File: src/rtl/param_mux_seq_pkg.sv
// param_mux_seq_pkg: FSM state type and mode constants shared by param_mux_seq.
package param_mux_seq_pkg;

    typedef enum logic {
        IDLE = 1'b0,
        EMIT = 1'b1
    } state_t;

    localparam logic MODE_DIRECT = 1'b0;
    localparam logic MODE_SCAN   = 1'b1;

endpackage

File: src/rtl/param_mux_seq_mux.sv
// mux_n_sel: combinational N-way channel selector; data is 0 for idx >= N.
module mux_n_sel #(
    parameter  int W  = 8,
    parameter  int N  = 8,
    localparam int SW = $clog2(N)
) (
    input  logic [N*W-1:0] din,
    input  logic [SW-1:0]  idx,
    output logic [W-1:0]   data
);

    always_comb begin
        data = '0;
        for (int k = 0; k < N; k++) data = (int'(idx) == k) ? din[k*W +: W] : data;
    end

endmodule

File: src/rtl/param_mux_seq.sv
// param_mux_seq: registered channel mux with direct (one beat) and scan (all channels) modes.
// Define PARAM_MUX_SEQ_MASK_EN to add ch_mask, restricting scan and direct selection to enabled channels.
module param_mux_seq
    import param_mux_seq_pkg::*;
#(
    parameter  int W  = 8,
    parameter  int N  = 8,
    localparam int SW = $clog2(N)
) (
    input  logic           clk,
    input  logic           rst_n,
`ifdef PARAM_MUX_SEQ_MASK_EN
    input  logic [N-1:0]   ch_mask,
`endif
    input  logic [N*W-1:0] din,
    input  logic [SW-1:0]  sel,
    input  logic           mode,
    input  logic           start,
    input  logic           out_ready,
    output logic           out_valid,
    output logic [W-1:0]   out_data,
    output logic [SW-1:0]  out_ch,
    output logic           out_err,
    output logic           busy
);

    state_t         state_q, state_d;
    logic           mode_q, mode_d;
    logic [W-1:0]   out_data_q, out_data_d;
    logic [SW-1:0]  out_ch_q, out_ch_d;
    logic           out_err_q, out_err_d;
    logic [N-1:0]   mask_in, mask_cur;
    logic [SW:0]    first_en, next_en;
    logic [SW-1:0]  idx;
    logic [W-1:0]   mux_data;
    logic           accept, hs, last, sel_bad;

`ifdef PARAM_MUX_SEQ_MASK_EN
    logic [N-1:0]   mask_q, mask_d;

    assign mask_in  = ch_mask;
    assign mask_cur = mask_q;
    assign mask_d   = accept ? ch_mask : mask_q;

    always_ff @(posedge clk or negedge rst_n) begin
        if (!rst_n) mask_q <= '0;
        else        mask_q <= mask_d;
    end
`else
    assign mask_in  = '1;
    assign mask_cur = '1;
`endif

    // Returns {found, index} of the lowest enabled channel at or above lo.
    function automatic logic [SW:0] find_en(input logic [N-1:0] m, input int lo);
        find_en = '0;
        for (int k = N - 1; k >= 0; k--) if (k >= lo && m[k]) find_en = {1'b1, SW'(k)};
    endfunction

    always_comb begin
        first_en = find_en(mask_in, 0);
        next_en  = find_en(mask_cur, int'(out_ch_q) + 1);
        sel_bad  = (int'(sel) >= N) || !mask_in[sel];
        accept   = (state_q == IDLE) && start && (mode == MODE_DIRECT || first_en[SW]);
        hs       = (state_q == EMIT) && out_ready;
        last     = (mode_q == MODE_DIRECT) || !next_en[SW];
        idx      = (state_q == IDLE) ? ((mode == MODE_SCAN) ? first_en[SW-1:0] : sel) : next_en[SW-1:0];
    end

    mux_n_sel #(
        .W (W),
        .N (N)
    ) u_mux (
        .din  (din),
        .idx  (idx),
        .data (mux_data)
    );

    always_ff @(posedge clk or negedge rst_n) begin
        if (!rst_n) state_q <= IDLE;
        else        state_q <= state_d;
    end

    always_comb begin
        state_d = accept ? EMIT : (hs && last) ? IDLE : state_q;
    end

    always_comb begin
        busy      = (state_q != IDLE);
        out_valid = (state_q == EMIT);
    end

    // The next scan channel is captured on the handshake edge, so a held beat never sees later din.
    always_comb begin
        mode_d     = accept ? mode : mode_q;
        out_ch_d   = (accept || (hs && !last)) ? idx : out_ch_q;
        out_err_d  = accept ? (mode == MODE_DIRECT && sel_bad) : out_err_q;
        out_data_d = accept ? ((mode == MODE_DIRECT && sel_bad) ? '0 : mux_data)
                   : (hs && !last) ? mux_data : out_data_q;
    end

    always_ff @(posedge clk or negedge rst_n) begin
        if (!rst_n) begin
            mode_q     <= MODE_DIRECT;
            out_data_q <= '0;
            out_ch_q   <= '0;
            out_err_q  <= 1'b0;
        end else begin
            mode_q     <= mode_d;
            out_data_q <= out_data_d;
            out_ch_q   <= out_ch_d;
            out_err_q  <= out_err_d;
        end
    end

    assign out_data = out_data_q;
    assign out_ch   = out_ch_q;
    assign out_err  = out_err_q;

endmodule

File: config.mk
export PLATFORM = asap7
export DESIGN_NAME = param_mux_seq
export DESIGN_NICKNAME = d
export VERILOG_FILES = /design/src/rtl/param_mux_seq_pkg.sv /design/src/rtl/param_mux_seq_mux.sv /design/src/rtl/param_mux_seq.sv
export SDC_FILE = /design/constraint.sdc
export NUM_CORES = 1
export LEC_CHECK = 0
export BUFFER_PORTS_ARGS = -buffer_cell BUFx2_ASAP7_75t_R
export CAP_MARGIN = 20
export CORE_MARGIN = 1
export CORE_UTILIZATION = 40
export CORNER = TC
export CTS_BUF_LIST = BUFx8_ASAP7_75t_R
export CTS_CLUSTER_SIZE = 10
export DETAILED_ROUTE_END_ITERATION = 8
export PLACE_DENSITY = 0.72
export SETUP_SLACK_MARGIN = 5.0
export SKIP_CTS_REPAIR_TIMING = 1
export SYNTH_ARGS = -nofsm -noshare
export SYNTH_HDL_FRONTEND = slang
export SYNTH_SLANG_ARGS = --single-unit
File: constraint.sdc
# times in ps, capacitances in fF
create_clock -name clk -period 399 [get_ports clk]
set_input_delay 79.8 -clock clk [delete_from_list [all_inputs] [get_ports clk]]
set_output_delay 79.8 -clock clk [all_outputs]
set_load 5 [all_outputs]
[Word level (Yosys, flattened, before mapping)]
Memory sizes are Yosys's and may differ from the RTL's.
Cells that the tools add are included.
Widths: inputs -> output; s select.
Word-level totals
  register bits: 14
  memory bits (read-only): 8
  input bits: 72
  output and inout port bits: 14
  logic and storage cells: 63
  memories: 1
Cells by class
  $add $sub $neg: 1
  order comparisons: 9
  eq/ne operators: 7
  mux-type cells: 24
  bitwise operators: 3
  reductions and logical operators: 13
Memory list
  (no name shown): depth 8, width 1, read ports 1, clocked after Yosys merged registers in 0, write ports 0, RTL line param_mux_seq.sv:63  | sel_bad = (int'(sel) >= N) || !mask_in[sel];
Operators by type and width (number)
  $mux 8: 11
  $mux 4: 8
  $ge 3x4->1 const A: 4
  $eq 3x3->1 const B: 4
  $ge 1x4->1 const A: 2
  $ge 2x4->1 const A: 2
  $eq 3x2->1 const B: 2
  $mux 3: 2
  $logic_and 1x1->1: 5
  $add 3x1->4 const B: 1
  $lt 3x4->1 const B: 1
  $reduce_bool 2->1: 2
  $eq 3x1->1 const B: 1
  $logic_not 1->1: 3
  $logic_not 3->1: 1
  $mux 1: 3
  $not 1->1: 3
  $logic_or 1x1->1: 2

[Depth between registers and ports, before layout]
Gate-level depths: netlist of the first run.
  depth in word-level cells: 22
  mapped depth: 8
  mapped depth without buffers: 6

[Hierarchy]
From an unflattened synthesis of the first run, not the netlist that was laid out.
Unflattened totals
  cells, all modules: 163
  area, all modules: 18.837 sq um
By module, submodules not included
  param_mux_seq: times used 1, cells each 75, area an instance 9.812 sq um, seq. area each 4.928 sq um
  mux_n_sel: times used 1, cells each 88, area an instance 9.025 sq um, seq. area each 0.000 sq um

[Worst setup path after synthesis of the first run]
Ideal clock, no wire load.
  path type: reg2reg
  from: reg state_q (netlist: busy)
  to: reg out_data_q[3] (netlist: out_data[3])
  library setup time: 19.0 ps
  arrival time: 256.4 ps
  required time: 380.0 ps
  slack: 123.6 ps
  stages on the path, launching flop included: 9
  path through: DFFASRHQNx1 -> INVx1 -> BUFx6f -> AO21x1 -> OAI21x1 -> BUFx2 -> AND3x1 -> OA21x2 -> OA31x2
On the way
  word-level cells in the longest chain between the ends: 12
Ends and longest elaborated chain
  start: declaration: RTL line param_mux_seq.sv:27  | state_t state_q, state_d;
  start signal: assignment: RTL line param_mux_seq.sv:81  | else state_q <= state_d;
  $mux 3: RTL line param_mux_seq.sv:67  | idx = (state_q == IDLE) ? ((mode == MODE_SCAN) ? first_en[SW-1:0] : sel) : next_en[SW-1:0];
  $logic_not 3->1: RTL line param_mux_seq_mux.sv:14  | for (int k = 0; k < N; k++) data = (int'(idx) == k) ? din[k*W +: W] : data;
  $mux 8 (8 in series): RTL line param_mux_seq_mux.sv:14
  $mux 8, on equally long branches: RTL line param_mux_seq.sv:99, param_mux_seq.sv:98
  $mux 8: RTL line param_mux_seq.sv:98  | out_data_d = accept ? ((mode == MODE_DIRECT && sel_bad) ? '0 : mux_data)
  end signal: assignment: RTL line param_mux_seq.sv:110  | out_data_q <= out_data_d;
  end: declaration: RTL line param_mux_seq.sv:29  | logic [W-1:0] out_data_q, out_data_d;
Parallel ways exist; a longest one is shown, timed or not. The select of a mux whose other input is x is not followed.
A chain may end at the register's enable or synchronous reset.

[Worst setup path in the final report of the first run]
  from: reg state_q (netlist: busy)
  to: reg out_data_q[7] (netlist: out_data[7])
The elaborated chain is that of the path after synthesis.

==> reports/qor.txt, run 1 <==
Status - complete, no violations
Register area share after synthesis - 0.237
Hold Fails Final Rpt - 0
Max incr delay on CP - 67 ps
Min-Delay Path Class - in -> async
Fin crit share - 0.812
LEAKAGE - 21.0 nW
DR WL M3 - 238 um
Simple-gate share of the synthesized area - 0.247
CTS tree - done
CTS Sinks - 13
Syn Area/Cell - 0.116 um^2
Register bit total from synthesis - 13
Delay-heaviest family, CP - compound AO/OA/AOI/OAI gates
Non-filler instance count after layout - 321
Synth area leaders - DFFASRHQNx1, OA21x2, AO22x1
Top cell type by total area after synthesis - DFFASRHQNx1
Slowest cell on the critical path - OR3x1
Async SR Flop Fraction - 1.00
Compound-cell area share of the yosys netlist - 0.401
RSZ-0062 raised after global routing - false
Worst path arrival time - 361 ps
FF-to-FF setup slack - 75 ps
Crit path from - busy
IO Count - 86
Reg-to-Reg Start - busy
Core area - 50.0 um^2
Fin Clk Skew - 1.20 ps
Post-synth top area share - 0.237
Setup tns final - 0 ps
Number of buffers added on ports - 84
Total GRT Usage - 0.0832
Final setup vio count - 0
Clk pin slew, worst setup/hold paths - 12 ps
Cell depth of the worst setup path - 6
Post-route ant nets - 0
Post-DP HPWL - 489 um
Die W - 9.20 um
Critical Path RT - 437 ps
Routed len/inst - 1.84 um
Xor/xnor share of the synthesized area - 0.0232
Fraction of layout cells with a size suffix above 1 - 0.502
CTS buffer count - 3
PwrDens - 17900 nW/um^2
M2 WL - 224 um
Layout area overhead - 37.9%
Vias/cell - 6.49
Worst-Margin Slew - 103 ps
FF-to-FF End - out_data[7]
Fmax - 3090 MHz
Pins Over Slew Limit - 0
Fin util - 0.572
Synth Instances - 179
Mapped Area - 20.8 um^2
Initial drt markers - 61
Dominant synthesized flop cell - DFFASRHQNx1
WS Path Type - reg -> reg
Crit path cell chain - INVx1 -> OR3x1 -> OA211x2 -> AO32x1 -> OR3x1 -> OA21x2
Placed Cells - 317
Total chip power - 0.000511 W
Cell mode on critical path - OR3x1
Max-cap violations - 0
Yosys cell types - 24
Count of yosys warnings during synthesis - 1
GRT overflow - 0
DIE AREA - 84.7 um^2
Adder-cell area share of the yosys netlist - 0
Routability cong. - 0.515
Vias in the first global route - 1967
Slew Limit Headroom - 0.677
Clk Latency, worst-skew pair - 43 ps
Tmin final - 324 ps
Fillers - 295
First-pass GRT wire length - 909 um
M4 WL post-DR - 74 um
Max IR drop VDD - 3.50 mV
Ant. Diodes - 0
Largest net degree at the start of global routing - 23
H-tree levels - 1
Crit path capture - out_data[7]
Vias - 2083
Core Rows - 26
Commonest non-fill, non-tap cell in the layout - BUFx2
Nets@finish - 342
Drt drc - 0
R2R cell count - 6
Most frequent cells in the layout - BUFx2, OA21x2, AND3x1, AO22x1, INVx1
Root buf cell - BUFx8
Max clock buf depth - 2
Main combinational cell family by area after synthesis - compound AO/OA/AOI/OAI gates
CP Max Fanout - 12
Die height - 9.20 um
DRT Pass-1 Iters - 3
Routed WL - 590 um
CP Buf/Inv Count - 1
CP startpoint kind - flip-flop
CP endpoint kind - flip-flop
Initial Util - 0.415
layer usage:
| metal | track usage | vias up | share of wire |
|---|---|---|---|
| M1 | - | 820 | - |
| M7 | 0 | - | 0 |
| M3 | 0.145 | 171 | 0.40 |
| M2 | 0.184 | 1043 | 0.38 |
| M6 | 0 | 0 | 0 |
| M4 | 0.0319 | 49 | 0.13 |
| M5 | 0.0502 | 0 | 0.088 |
worst min path at each step:
stage / startpoint / end / slack, ps / depth (start not counted)
after floorplan: rst_n / busy / 59 / 0
after global placement: mode_q / mode_q / 71 / 2
after detailed placement: mode_q / mode_q / 69 / 2
after CTS: rst_n / mode_q / 42 / 1
after global routing: rst_n / out_ch[1] / 43 / 1
final: rst_n / busy / 41 / 1
cells in the mapped netlist (2+ instances only):
cell type,count
BUFx2,8
OA31x2,2
AO21x1,7
XOR2x2,2
OA211x2,2
OA21x2,34
NOR2x1,3
AO22x1,21
BUFx6f,2
NAND2x1,14
AND2x2,3
AO32x1,6
INVx1,18
AND3x1,21
AND4x1,4
OR2x2,2
OR3x1,11
DFFASRHQNx1,13
sequential cells by signal (all words and copies together), names as in the netlist:
register	cells
mode_q	1
out_ch	3
out_data	8
busy	1
worst reg2reg max path, delay by kind of cell (launching register included):
family                 cells  stage delay [ps]
AOI/OAI and AO/OA          3              123
and+or+nand+nor            2               99
DFF                        1               58
buffers and inverters      1               38
through the flow:
stage	area, um^2	setup WS (ps)	hold WS, ps
6_report	28.6	75.0	40.7
5_1_grt	28.6	66.5	42.6
4_1_cts	28.6	78.3	41.8
3_5_place_dp	28.1	72.9	69.5
3_3_place_gp	28.1	76.3	70.6
2_1_floorplan	21.3	124	58.6
logic make-up (layout without fill, tap and decap cells):
logic type             count (synthesis)  after routing
XOR/XNOR                               3              3
buffers and inverters                 30            108
flip-flops                            13             13
other                                  2             14
AO/OA/AOI/OAI                         73             73
AND/OR/NAND/NOR                       58             58
report_power, final:
part           total [W]  internal (W)  leakage, nW  switching (W)
Clock          0.0000393     0.0000259        0.742      0.0000134
Combinational   0.000377      0.000184         17.8       0.000193
Sequential     0.0000944     0.0000721         2.39      0.0000224
layout make-up:
class	count	area [um^2]	area share
inverter	19	0.846	0.0295
clock buffer	3	0.525	0.0183
tap	52	1.52	0.0530
timing repair buffer	85	6.21	0.217
tie	14	0.612	0.0214
sequential	13	4.93	0.172
multi-input combinational	134	13.9	0.487
clock inverter	1	0.0437	0.00153
Note: power is estimated with default switching activity, not from simulation.
==> run 2, diff against run 1 <==
- PLACE_DENSITY: 0.72 -> 0.75
- clock period: 399 -> 260 ps (I/O delays scaled with it)
==> run 2 against run 1 <==
Compared with the run above: the run now ends with negative setup slack unresolved; critical path type unchanged; wire length is 5.4% higher; cell area grew 12%; combinational power grew 90%; non-clock buffer count rose by 31; first-iteration DRC count fell by 43%; largest power group unchanged; final cell count increased by 10%; count of clock-buffer cells in the layout unchanged; clock skew is 0.93 ps higher; critical path depth did not move.
==> reports/qor.txt, run 2 (synthesis results as in run 1) <==
Fillers - 301
Vias/cell - 6.28
CP endpoint kind - flip-flop
PwrDens - 28700 nW/um^2
Routed WL - 622 um
Status - complete, but fails checks
Largest net degree at the start of global routing - 14
WS Path Type - reg -> reg
Initial drt markers - 35
CTS buffer count - 3
Failing checks - negative setup slack
Worst-Margin Slew - 63.1 ps
Most frequent cells in the layout - BUFx2, OA21x2, BUFx3
Core Rows - 26
RSZ-0062 raised after global routing - true
DRT Pass-1 Iters - 4
Fraction of layout cells with a size suffix above 1 - 0.561
Fin worst setup slack - -15.9 ps
CTS Sinks - 13
Crit path from - out_ch[0]
Tmin final - 276 ps
DR WL M3 - 279 um
Pins Over Slew Limit - 0
Hold WS - 12.6 ps
Nets@finish - 374
Fin crit share - 1.06
Initial Util - 0.415
Routed len/inst - 1.76 um
CTS tree - done
Cell mode on critical path - AO22x1
Die W - 9.20 um
First-pass GRT wire length - 957 um
Core area - 50.0 um^2
Min-Delay Path Class - in -> async
R2R cell count - 6
IO Count - 86
Layout area overhead - 53.9%
Fin util - 0.639
DIE AREA - 84.7 um^2
Max incr delay on CP - 81 ps
CP Max Fanout - 8
H-tree levels - 1
Max-cap violations - 0
Final setup vio count - 8
Vias in the first global route - 2083
Hold Fails Final Rpt - 0
Number of buffers added on ports - 84
Clk pin slew, worst setup/hold paths - 13 ps
Worst path arrival time - 302 ps
Clk Latency, worst-skew pair - 43 ps
Max clock buf depth - 2
Crit path cell chain - XOR2x2 -> AND3x1 -> OR2x2 -> AO22x1 -> AO22x1 -> OA21x2
Root buf cell - BUFx8
GRT overflow - 0
Max IR drop VDD - 6.98 mV
Vias - 2217
Max FFs per register - 8
Crit path capture - out_data[7]
M4 WL post-DR - 65 um
Drt drc - 0
FF-to-FF End - out_data[7]
Critical Path RT - 286 ps
FF-to-FF setup slack - -16 ps
CP startpoint kind - flip-flop
Total GRT Usage - 0.0877
Slew Limit Headroom - 0.803
Ant. Diodes - 0
M2 WL - 222 um
Fmax - 3620 MHz
Post-route ant nets - 0
LEAKAGE - 25.6 nW
Post-DP HPWL - 529 um
Fin Clk Skew - 2.13 ps
Slowest cell on the critical path - DFFASRHQNx1
Commonest non-fill, non-tap cell in the layout - BUFx2
Die height - 9.20 um
Routability cong. - 0.510
Reg-to-Reg Start - out_ch[0]
==> run 2: cell count changes in the layout (fill, tap and decap cells not counted), sizes merged <==
cell	delta
OA21	+1
BUF	+31
==> run 2: area by class of cell <==
cell class              instances  area, um^2  share of cell area
inverters                      19       0.846              0.0265
flip-flops and latches         13        4.93               0.154
clock inverters                 1      0.0437             0.00137
well taps                      52        1.52              0.0474
repair buffers                116        9.27               0.290
multi-input cells             135        14.2               0.445
tie cells                      14       0.612              0.0192
clock buffers                   3       0.525              0.0164
==> run 2: worst max-delay path: cells and delay by family (launching register included) <==
family | cells | cell delay (ps)
simple gates | 2 | 57
xor+xnor | 1 | 49
compound gates | 3 | 70
flops | 1 | 81
==> run 2: metal layers <==
layer / part of all wire / track usage / vias to the layer above
M1: - / - / 886
M2: 0.36 / 0.186 / 1108
M3: 0.45 / 0.168 / 170
M4: 0.10 / 0.0223 / 53
M5: 0.088 / 0.0527 / 0
M6: 0 / 0 / 0
M7: 0 / 0 / -
==> run 2: stage by stage <==
stage / area (um^2) / setup WS [ps] / power, W / std cells / TNS, ps
after floorplan: 21.4 / -10.5 / 0.000650 / 191 / -80.7
after global placement: 30.6 / -14.5 / 0.000807 / 342 / -92.3
after detailed placement: 30.6 / -18.0 / 0.000813 / 342 / -124
after CTS: 31.2 / -18.7 / 0.000875 / 346 / -135
after global routing: 32.0 / -24.0 / 0.000950 / 353 / -173
final: 32.0 / -15.9 / 0.000918 / 353 / -122
==> run 2: where the power goes <==
group | total, W | internal [W] | switching, W
clock | 0.0000608 | 0.0000398 | 0.0000210
combinational | 0.000716 | 0.000383 | 0.000332
sequential | 0.000141 | 0.000111 | 0.0000309
total | 0.000918 | 0.000534 | 0.000384
==> run 2: worst min-delay path by stage <==
stage	from	endpoint	slack [ps]	cells after the start
after CTS	rst_n	out_data[6]	13	1
after global placement	rst_n	busy	60	1
final	rst_n	out_data[6]	13	1
after detailed placement	rst_n	out_data[6]	60	1
after global routing	rst_n	mode_q	14	1
after floorplan	rst_n	busy	31	0
